**src/rtl/hazard_scoreboard_if.sv**
```systemverilog
// ---------------------------------------------------------------------------
// hazard_scoreboard_if
// Groups the ID-stage instruction description and the hazard outputs that
// pass between the decode stage (master) and the hazard scoreboard (slave).
//
// Handshake: IDValid is the valid; !Stall is the ready. An instruction moves
// from ID to EXE (issues) on a rising edge where IDValid=1, Flush=0 and
// Stall=0. Anything else leaves the scoreboard state untouched apart from
// the normal per-cycle countdown. Flush squashes the ID instruction; it is
// never stalled, and Bubble tells the pipeline to put a NOP into ID/EXE.
//
// Signals
//   IDValid              valid instruction in ID
//   IDRs1/IDRs2          source register numbers
//   IDUsesRs1/IDUsesRs2  source is actually read
//   IDRd                 destination register number
//   IDWrites             instruction writes IDRd
//   IDIsLoad/IDIsMul     instruction class (mutually exclusive)
//   Flush                squash the ID instruction this cycle
//   Stall                hold PC and IF/ID (scoreboard output)
//   Bubble               insert NOP into ID/EXE (scoreboard output)
//   Busy                 some tracked result still pending (scoreboard output)
// ---------------------------------------------------------------------------
interface hazard_scoreboard_if;
  logic       IDValid;
  logic [5:0] IDRs1;
  logic [5:0] IDRs2;
  logic       IDUsesRs1;
  logic       IDUsesRs2;
  logic [5:0] IDRd;
  logic       IDWrites;
  logic       IDIsLoad;
  logic       IDIsMul;
  logic       Flush;
  logic       Stall;
  logic       Bubble;
  logic       Busy;

  modport master (
    output IDValid, IDRs1, IDRs2, IDUsesRs1, IDUsesRs2,
    output IDRd, IDWrites, IDIsLoad, IDIsMul, Flush,
    input  Stall, Bubble, Busy
  );

  modport slave (
    input  IDValid, IDRs1, IDRs2, IDUsesRs1, IDUsesRs2,
    input  IDRd, IDWrites, IDIsLoad, IDIsMul, Flush,
    output Stall, Bubble, Busy
  );
endinterface

```
**src/rtl/hazard_scoreboard.sv**
```systemverilog
// ---------------------------------------------------------------------------
// hazard_scoreboard
// Per-register pending-result counters for an in-order pipeline. A load
// result becomes forwardable one cycle after issue, a multiply result
// MUL_LAT cycles after issue; ALU results are always covered by forwarding.
// The single multiplier is not pipelined, so a second multiply waits until
// the occupancy counter has drained.
//
// Ports
//   clk  rising-edge clock
//   rst  synchronous active-high reset
//   sb   hazard_scoreboard_if.slave (ID instruction in, Stall/Bubble/Busy out)
//
// Parameter
//   MUL_LAT  multiply latency in cycles, legal 2..7 (fits the 3-bit counters)
// ---------------------------------------------------------------------------
module hazard_scoreboard #(
  parameter int unsigned MUL_LAT = 4
) (
  input  logic                  clk,
  input  logic                  rst,
  hazard_scoreboard_if.slave    sb
);

  localparam logic [2:0] MUL_LAT_C = 3'(MUL_LAT);

  logic [2:0] cnt [64];
  logic [2:0] mcnt;

  logic       src_hazard;
  logic       waw_hazard;
  logic       struct_hazard;
  logic       stall;
  logic       issue;
  logic       rd_set;
  logic [2:0] rd_lat;
  logic       busy;

  // Hazard detection is purely combinational from the registered counters
  // and the current ID fields, so Stall reacts in the same cycle.
  always_comb begin
    src_hazard    = (sb.IDUsesRs1 && (cnt[sb.IDRs1] != 3'd0)) ||
                    (sb.IDUsesRs2 && (cnt[sb.IDRs2] != 3'd0));
    waw_hazard    = sb.IDWrites && (sb.IDRd != 6'd0) && (cnt[sb.IDRd] != 3'd0);
    struct_hazard = sb.IDIsMul && (mcnt != 3'd0);
    stall         = sb.IDValid && !sb.Flush &&
                    (src_hazard || waw_hazard || struct_hazard);
    issue         = sb.IDValid && !sb.Flush && !stall;
    // ALU writers never mark their destination: forwarding covers them.
    rd_set        = issue && sb.IDWrites && (sb.IDRd != 6'd0) &&
                    (sb.IDIsLoad || sb.IDIsMul);
    rd_lat        = sb.IDIsLoad ? 3'd1 : MUL_LAT_C;
  end

  always_comb begin
    busy = (mcnt != 3'd0);
    for (int r = 1; r < 64; r++) begin
      busy = busy | (cnt[r] != 3'd0);
    end
  end

  assign sb.Stall  = stall;
  assign sb.Bubble = stall | (sb.IDValid & sb.Flush);
  assign sb.Busy   = busy;

  // Counters count down to zero every cycle; a fresh issue reloads the
  // counter and wins over the countdown. Register 0 is never tracked.
  always_ff @(posedge clk) begin
    if (rst) begin
      for (int r = 0; r < 64; r++) begin
        cnt[r] <= 3'd0;
      end
      mcnt <= 3'd0;
    end else begin
      cnt[0] <= 3'd0;
      for (int r = 1; r < 64; r++) begin
        if (rd_set && (sb.IDRd == 6'(r))) begin
          cnt[r] <= rd_lat;
        end else if (cnt[r] != 3'd0) begin
          cnt[r] <= cnt[r] - 3'd1;
        end
      end
      if (issue && sb.IDIsMul) begin
        mcnt <= MUL_LAT_C;
      end else if (mcnt != 3'd0) begin
        mcnt <= mcnt - 3'd1;
      end
    end
  end

endmodule
```
**src/flat_wrapper.sv**
```systemverilog
// flat-port wrapper written by rule: the top's interface ports become plain ports
module hazard_scoreboard_flat 
#(
  parameter int unsigned MUL_LAT = 4
)
  (clk, rst, sb_IDValid, sb_IDRs1, sb_IDRs2, sb_IDUsesRs1, sb_IDUsesRs2, sb_IDRd, sb_IDWrites, sb_IDIsLoad, sb_IDIsMul, sb_Flush, sb_Stall, sb_Bubble, sb_Busy);
  hazard_scoreboard_if sb_i ();
  input  logic clk;
  input  logic rst;
  input wire logic [$bits(sb_i.IDValid)-1:0] sb_IDValid;
  input wire logic [$bits(sb_i.IDRs1)-1:0] sb_IDRs1;
  input wire logic [$bits(sb_i.IDRs2)-1:0] sb_IDRs2;
  input wire logic [$bits(sb_i.IDUsesRs1)-1:0] sb_IDUsesRs1;
  input wire logic [$bits(sb_i.IDUsesRs2)-1:0] sb_IDUsesRs2;
  input wire logic [$bits(sb_i.IDRd)-1:0] sb_IDRd;
  input wire logic [$bits(sb_i.IDWrites)-1:0] sb_IDWrites;
  input wire logic [$bits(sb_i.IDIsLoad)-1:0] sb_IDIsLoad;
  input wire logic [$bits(sb_i.IDIsMul)-1:0] sb_IDIsMul;
  input wire logic [$bits(sb_i.Flush)-1:0] sb_Flush;
  output wire logic [$bits(sb_i.Stall)-1:0] sb_Stall;
  output wire logic [$bits(sb_i.Bubble)-1:0] sb_Bubble;
  output wire logic [$bits(sb_i.Busy)-1:0] sb_Busy;
  assign sb_i.IDValid = sb_IDValid;
  assign sb_i.IDRs1 = sb_IDRs1;
  assign sb_i.IDRs2 = sb_IDRs2;
  assign sb_i.IDUsesRs1 = sb_IDUsesRs1;
  assign sb_i.IDUsesRs2 = sb_IDUsesRs2;
  assign sb_i.IDRd = sb_IDRd;
  assign sb_i.IDWrites = sb_IDWrites;
  assign sb_i.IDIsLoad = sb_IDIsLoad;
  assign sb_i.IDIsMul = sb_IDIsMul;
  assign sb_i.Flush = sb_Flush;
  assign sb_Stall = sb_i.Stall;
  assign sb_Bubble = sb_i.Bubble;
  assign sb_Busy = sb_i.Busy;
  hazard_scoreboard #(.MUL_LAT(MUL_LAT)) u_core (.clk(clk), .rst(rst), .sb(sb_i));
endmodule
```
**config.mk**
```make
export PLATFORM = ihp-sg13g2
export DESIGN_NAME = hazard_scoreboard_flat
export DESIGN_NICKNAME = d
export VERILOG_FILES = /design/src/rtl/hazard_scoreboard_if.sv /design/src/rtl/hazard_scoreboard.sv /design/src/flat_wrapper.sv
export SDC_FILE = /design/constraint.sdc
export NUM_CORES = 1
export LEC_CHECK = 0
export ABC_CLOCK_PERIOD_IN_PS = 3060
export BUFFER_PORTS_ARGS = -buffer_cell sg13g2_buf_2
export CAP_MARGIN = 5
export CORE_MARGIN = 20
export CORE_UTILIZATION = 35
export CTS_BUF_LIST = sg13g2_buf_4 sg13g2_buf_8
export CTS_CLUSTER_DIAMETER = 40
export DETAILED_ROUTE_END_ITERATION = 8
export SYNTH_ARGS = -nofsm -noshare
export SYNTH_HDL_FRONTEND = slang
export SYNTH_SLANG_ARGS = --single-unit
```
**constraint.sdc**
```tcl
create_clock -name clk -period 3.06 [get_ports clk]
set_input_delay 0.612 -clock clk [delete_from_list [all_inputs] [get_ports clk]]
set_output_delay 0.612 -clock clk [all_outputs]
set_load 0.005 [all_outputs]
```
# After elaboration in Yosys (flattened, before gate mapping)
# Memories as Yosys holds them, arrays and structs flattened.
# Cells that the tools add are included.
# op_classes
add_sub_neg	64
n_eq_ne	63
mux	574
bitwise_logic	192
n_reduce_logical	151
# ops
op	count
$mux 1	444
$mux 3	130
$reduce_bool 3->1	67
$eq 6x6->1 const B	32
$sub 3x1->3 const B	64
$or 1x1->1	191
$eq 6x5->1 const B	16
$logic_and 1x1->1	75
$eq 6x4->1 const B	8
$eq 6x3->1 const B	4
$eq 6x2->1 const B	2
$eq 6x1->1 const B	1
$reduce_bool 6->1	1
$logic_or 1x1->1	4
$logic_not 1->1	2
$reduce_bool 2->1	1
$reduce_or 2->1	1
$and 1x1->1	1
# word_totals
ff_bits	3
ramBits	192
inputBits	27
out_inout_bits	3
elab_cells	1047
mem_count	1
# mem_list
memory	words	word_bits	rd	rd_ports_with_merged_regs	write_ports	line_no	source
u_core.cnt	64	3	66	0	64	hazard_scoreboard.sv:27	logic [2:0] cnt [64];

# Logic depth before layout (Yosys ltp)
# Gate-level depths: netlist of the first run.
# depth
word_depth	64
ltp_mapped	14

# Worst setup path before layout of the first run
# OpenSTA, ideal clock, no wires.
# synth_path
path_kind	input port to output port
startpoint	in sb_IDRs1[0]
endpoint	out sb_Stall
arrival_ns	1.860
slack_ns	0.588
path_stages	12
path_buffers	4
cell_sequence	buf_2 -> buf_4 -> nor4_1 -> a21oi_1 -> a221oi_1 -> a21oi_1 -> a221oi_1 -> a221oi_1 -> buf_4 -> buf_8 -> or4_1 -> and2_1
# synth_between
elab_chain_len	7
# synth_lines
item	line_no	source
start, declared	flat_wrapper.sv:11	input wire logic [$bits(sb_i.IDRs1)-1:0] sb_IDRs1;
$mem_v2 64x3	-	
$reduce_bool 3->1	hazard_scoreboard.sv:42	src_hazard = (sb.IDUsesRs1 && (cnt[sb.IDRs1] != 3'd0)) ||
$logic_and 1x1->1	hazard_scoreboard.sv:42	
$logic_or 1x1->1	hazard_scoreboard.sv:42	
$logic_or 1x1->1 (2 in a row)	hazard_scoreboard.sv:47	(src_hazard || waw_hazard || struct_hazard);
$logic_and 1x1->1	hazard_scoreboard.sv:46	stall = sb.IDValid && !sb.Flush &&
end, declared	flat_wrapper.sv:20	output wire logic [$bits(sb_i.Stall)-1:0] sb_Stall;
# Every way passes these cells.

# Worst setup path after layout of the first run
# layout_path
startpoint	in sb_IDRs1[0]
endpoint	out sb_Bubble
# layout_between
elab_chain_len	8
# layout_lines
item	line_no	source
$mem_v2 64x3	-	
$reduce_bool 3->1	hazard_scoreboard.sv:42	
$logic_and 1x1->1	hazard_scoreboard.sv:42	
$logic_or 1x1->1	hazard_scoreboard.sv:42	
$logic_or 1x1->1 (2 in a row)	hazard_scoreboard.sv:47	
$logic_and 1x1->1	hazard_scoreboard.sv:46	
$or 1x1->1	hazard_scoreboard.sv:63	assign sb.Bubble = stall | (sb.IDValid & sb.Flush);
end, declared	flat_wrapper.sv:21	output wire logic [$bits(sb_i.Bubble)-1:0] sb_Bubble;
# Every way passes these cells.

==> qor.yml, run 1 <==
crit_chain: "buf_2 > buf_1 > nor4_1 > a21oi_1 > a221oi_1 > a21oi_1 > a221oi_1 > a221oi_1 > buf_1 > nor4_1 > a21oi_2 > buf_2"
place_inst: 1708
place_congestion: 0.529
die_w_um: 295
wl_metal2_mm: 27.1
path_buf_inv: 4
synth_area_leader_cell: "dfrbpq_1"
finalCriticalPeriod_ns: 2.95
cts.clk_slew.worst_paths_ns: 0.03
drc: 0
ff_latch_area_um2: 9410
p_leak_nw: 2480
routed.top_layer: "Metal5"
slew_viol_final: 0
synth_comb_area_leader: "simple AND/OR/NAND/NOR gates"
dr_wl_metal4_mm: 3.32
tightestPinTransition_ns: 0.595
drive_above_1_share: 0.0848
slowest_delay_ns: 0.23
fin_setup_tns_ns: 0
synth_area_leaders: "dfrbpq_1, o21ai_1, nand2_1"
overflow: 0
rsz0062_at_grt: "no"
tapCellCount: 0
io_pins: 30
fin_crit_sh: 0.966
worst_clock_skew_ns: 0.0139
drt-wirelength-per-cell_um: 31.4
viasPerCell: 6.73
metal3WireLength_mm: 24.5
ctsRootBufferMaster: "buf_8"
crit_path_start_kind: "input port"
synth_top_area_share: 0.413
port_buffers: 29
crit_path_end_kind: "primary output"
critical_path.top_delay_family: "compound AO/OA/AOI/OAI gates"
antenna_found_initial: 0
drv_cap: 0
fmax_mhz: 338
slowest_stage: "nor4_1"
hp-class: "register to register"
clockBufferDepth: 3
synth_compound_area_frac: 0.132
synthMuxAreaShare: 0.0554
diodes: 0
track_usage: 0.0829
crit_top_cell: "a221oi_1"
instances_no_fill: 1757
power_density_nw_per_um2: 223
postSynthAreaPerCell_um2: 15.5
grt_pass1_vias: 11509
fillCellCount: 4021
dp_hpwl_mm: 42.7
design.die.area_um2: 87100
crit_type: "input port to primary output"
synthXorXnorAreaFrac: 0
netlist_area_um2: 22800
regToRegSetupSlack_ns: 0.63
multiInputGateArea_um2: 11900
cp.required_ns: 2.45
cts_htree_levels: 5
netlist_instances: 1474
ys_ff_latch: 192
grt_pass1_wl_mm: 83.2
drt_iter0_markers: 875
num_vias: 11821
die_h_um: 295
drv_fanout: 1
yosys.cell_types.count: 33
violations: "max-fanout violations"
wirelength_mm: 55.1
tritoncts: "built"
start_util: 0.358
slew_headroom: 0.763
post_cts_resized: 0
worst-path-max-fanout: 8
cts_made_buffers: 49
ys.flop_type: "dfrbpq_1"
core_area_um2: 63600
final_nets: 1786
firstDrtPassIters: 5
cts_setup_buffers: 0
synthSimpleGateAreaFrac: 0.334
synth-seq-area-share: 0.413
final-setup-viol-count: 0
cts_hold_buf: 0
hold_viol_final: 0
grt_max_degree: 17
rows: 66
ant_nets: 0
area_growth_pct: 11.3
cp.arrival_ns: 2.34
yosysWarnings: 1
clk_latency_ns: 0.32
max-vdd-ir-drop_v: 0.00414
status: "finished, violations left"
cts.sinks: 192
cell usage in the layout (no fill, tap or decap):
cell / n
dfrbpq_1: 192
tiehi: 192
o21ai_1: 190
nand2_1: 169
buf_1: 123
nor2_1: 109
a21oi_1: 94
or4_1: 69
nand2b_1: 66
nor2b_1: 65
or3_1: 63
nor3_1: 53
buf_8: 53
nor3_2: 52
buf_2: 40
nand4_1: 39
nor4_1: 33
inv_1: 29
mux4_1: 26
a22oi_1: 16
nand3_1: 15
mux2_1: 15
or2_1: 12
a21o_1: 12
and2_1: 8
a221oi_1: 6
and4_1: 6
and3_1: 5
inv_2: 2
nand2_2: 1
a21oi_2: 1
nand3b_1: 1
path summary, 6_finish.rpt:
check,startpoint,endpoint,cells past startpoint
worst min-delay path,u_core.mcnt[0],u_core.mcnt[0],1
worst max-delay path,sb_IDRs1[0],sb_Bubble,12
worst min register to register,u_core.mcnt[0],u_core.mcnt[0],1
worst max register to register,u_core.cnt[10][0],u_core.cnt[37][0],12
Yosys cell counts, drive strengths merged, types with 8 or more instances:
| cell | n |
|---|---|
| a21o | 12 |
| a21oi | 95 |
| a22oi | 16 |
| and2 | 8 |
| buf | 124 |
| dfrbpq | 192 |
| inv | 31 |
| mux2 | 15 |
| mux4 | 26 |
| nand2 | 170 |
| nand2b | 66 |
| nand3 | 15 |
| nand4 | 39 |
| nor2 | 109 |
| nor2b | 65 |
| nor3 | 105 |
| nor4 | 33 |
| o21ai | 190 |
| or2 | 12 |
| or3 | 63 |
| or4 | 69 |
per-layer routing:
metal,track usage,up-vias
Metal5,0.000478,-
Metal3,0.134,455
Metal2,0.199,5528
Metal1,-,5822
Metal4,0.00499,16
metrics by stage:
stage | setup WS, ns | hold WS [ns] | instance area, um^2 | utilization | power, W
finish | 0.105 | 0.297 | 25400 | 0.399 | 0.00566
global route | 0.0276 | 0.329 | 25400 | 0.399 | 0.00581
CTS | 0.160 | 0.292 | 25300 | 0.399 | 0.00567
detailed placement | 0.178 | 0.284 | 24200 | 0.380 | 0.00377
global placement | 0.193 | 0.275 | 24200 | 0.380 | 0.00376
floorplan | 0.588 | 0.261 | 24200 | - | 0.00367
layout make-up:
cell class / instances / area share
timing repair buffer: 167 / 0.0532
tie: 192 / 0.0550
sequential: 192 / 0.371
clock buffer: 49 / 0.0456
multi-input combinational: 1126 / 0.469
inverter: 31 / 0.00680
where the power goes:
group	internal (W)	switching [W]
combinational	0.000115	0.000232
clock	0.00117	0.000736
sequential	0.00340	0.00000149
registers in the layout (all words and copies together) (netlist names):
signal       count
u_core.mcnt      3
u_core.cnt     189
kinds of logic after synthesis:
kind of cell	Yosys count
simple gates	766
other cells	1
buf+inv	155
compound gates	319
mux	41
flops	192
No activity file was read; power rests on OpenSTA's default activity.
==> run 2, diff against run 1 <==
Settings changed: CELL_PAD_IN_SITES_DETAIL_PLACEMENT from default to 1, CELL_PAD_IN_SITES_GLOBAL_PLACEMENT from default to 1, PLACE_DENSITY_LB_ADDON from default to 0.1.
==> qor.yml, run 2 (synthesis results as in run 1) <==
status: "finished, violations left"  # unchanged
violations: "max-fanout violations"  # unchanged
drive_above_1_share: 0.0849  # was 0.0848
hold-worst-slack_ns: 0.293  # was 0.297 ns
routed.top_layer: "Metal5"  # unchanged
seqPwrFrac: 0.596  # was 0.601
crit_chain: "buf_2 > inv_2 > buf_2 > mux4_1 > and3_1 > nor3_1 > a21oi_1 > a221oi_1 > or4_1 > and2_1 > buf_2"  # was buf_2 > buf_1 > nor4_1 > a21oi_1 > a221oi_1 > a21oi_1 > a221oi_1 > a221oi_1 > buf_1 > nor4_1 > a21oi_2 > buf_2
combPwrFrac: 0.063  # was 0.061
fin_crit_sh: 0.976  # was 0.966
die_h_um: 295  # unchanged
metal3WireLength_mm: 28.7  # was 24.5 mm
core_area_um2: 63600  # unchanged
place_congestion: 0.499  # was 0.529
finalCriticalPeriod_ns: 2.99  # was 2.95 ns
clockBufferDepth: 3  # unchanged
switching_share: 0.177  # was 0.171
p_leak_nw: 2330  # was 2480 nW
regMostFlops: "u_core.cnt"  # unchanged
multiInputGateArea_um2: 11900  # about the same
antenna_found_initial: 0  # unchanged
slew_viol_final: 0  # unchanged
tightestPinTransition_ns: 0.561  # was 0.595 ns
largest_reg_flops: 189  # unchanged
drv_fanout: 1  # unchanged
port_buffers: 29  # unchanged
worst_clock_skew_ns: 0.00880  # was 0.0139 ns
dr_wl_metal4_mm: 2.42  # was 3.32 mm
cts_made_buffers: 49  # unchanged
drv_cap: 0  # unchanged
overflow: 0  # unchanged
ff_latch_area_um2: 9410  # unchanged
ant_nets: 0  # unchanged
max-vdd-ir-drop_v: 0.00321  # was 0.00414 V
rows: 66  # unchanged
crit_type: "input port to primary output"  # unchanged
power.total_w: 0.00570  # was 0.00566 W
fmax_mhz: 335  # was 338 MHz
die_w_um: 295  # unchanged
grt_pass1_vias: 11942  # was 11,509
cp.required_ns: 2.45  # about the same
io_pins: 30  # unchanged
slowest_delay_ns: 0.38  # was 0.23 ns
switchingPower_w: 0.00101  # was 0.000969 W
fin_area_um2: 25400  # about the same
final_nets: 1795  # was 1,786
fillCellCount: 4541  # was 4,021
clk_latency_ns: 0.33  # was 0.32 ns
crit_path_start_kind: "input port"  # unchanged
wl_metal2_mm: 32.0  # was 27.1 mm
worst-path-max-fanout: 8  # unchanged
tapCellCount: 0  # unchanged
final-setup-viol-count: 0  # unchanged
drt-wirelength-per-cell_um: 35.8  # was 31.4 um
wirelength_mm: 63.2  # was 55.1 mm
hp-class: "register to register"  # unchanged
drt_iter0_markers: 630  # was 875
hold_viol_final: 0  # unchanged
viasPerCell: 6.59  # was 6.73
internal_power_w: 0.00469  # about the same
diodes: 0  # unchanged
cts.sinks: 192  # unchanged
power_frac_clock: 0.340  # was 0.338
design.die.area_um2: 87100  # unchanged
cts.clk_slew.worst_paths_ns: 0.03  # about the same
crit_top_cell: "buf_2"  # was a221oi_1
dp_hpwl_mm: 49.1  # was 42.7 mm
grt_max_degree: 17  # unchanged
tritoncts: "built"  # unchanged
num_vias: 11643  # was 11,821
cp.arrival_ns: 2.37  # was 2.34 ns
place_area_um2: 24200  # about the same
cts_hold_buf: 0  # unchanged
layout_common_cells: "dfrbpq_1, tiehi, o21ai_1, nand2_1, buf_1"  # unchanged
track_usage: 0.0960  # was 0.0829
power_density_nw_per_um2: 224  # was 223 nW/um^2
ctsRootBufferMaster: "buf_8"  # unchanged
slowest_stage: "a221oi_1"  # was nor4_1
grt_pass1_wl_mm: 93.1  # was 83.2 mm
drc: 0  # unchanged
firstDrtPassIters: 5  # unchanged
area_growth_pct: 11.6  # was 11.3%
slew_headroom: 0.776  # was 0.763
crit_path_end_kind: "primary output"  # unchanged
reg.largest.list: "u_core.cnt x189, u_core.mcnt x3"  # unchanged
cts_htree_levels: 5  # unchanged
start_util: 0.358  # unchanged
## run 2: cell type report
| class | count | area share |
|---|---|---|
| flip-flops and latches | 192 | 0.370 |
| clock buffers | 49 | 0.0455 |
| inverters | 31 | 0.00678 |
| repair buffers | 176 | 0.0550 |
| multi-input cells | 1126 | 0.468 |
| tie cells | 192 | 0.0548 |
## run 2: power groups by stage
stage / clock network (W) / registers (W) / logic, W
floorplan: 0 / 0.00343 / 0.000238
global placement: 0 / 0.00343 / 0.000352
detailed placement: 0 / 0.00343 / 0.000354
CTS: 0.00197 / 0.00340 / 0.000355
global route: 0.00207 / 0.00340 / 0.000397
finish: 0.00194 / 0.00340 / 0.000361
## run 2: metal layers
metal   global-route usage  vias up
Metal3               0.158      286
Metal2               0.229     5520
Metal5                   0        -
Metal1                   -     5831
Metal4             0.00465        6
## run 2: timing repair
item | 4_1_cts | 5_1_grt
setup buffers | 0 | 2
gates resized for setup | 0 | 4
hold endpoints to repair | 0 | 0
endpoints found under the setup margin | 0 | 2
## run 2: critical path: cells and delay by family
family	cells	cell delay (ns)
compound gates	2	0.47
simple gates	4	0.58
mux	1	0.27
buf+inv	4	0.44
## run 2: worst paths after layout
kind	start	slack (ns)	end	cells past startpoint
worst max-delay path	sb_IDRs1[0]	0.07	sb_Stall	11
worst min-delay path	u_core.mcnt[0]	0.29	u_core.mcnt[0]	1
worst max register to register	u_core.cnt[27][0]	0.47	u_core.cnt[31][2]	12
worst min register to register	u_core.mcnt[0]	0.29	u_core.mcnt[0]	1
## run 2: per-stage QoR
step | utilization | worst slack [ns] | setup TNS [ns] | std cells
finish | 0.400 | 0.0746 | 0 | 1766
global route | 0.400 | -0.00627 | -0.00627 | 1766
CTS | 0.399 | 0.00719 | 0 | 1764
detailed placement | 0.381 | 0.0338 | 0 | 1715
global placement | 0.381 | 0.0634 | 0 | 1715
floorplan | - | 0.588 | 0 | 1665
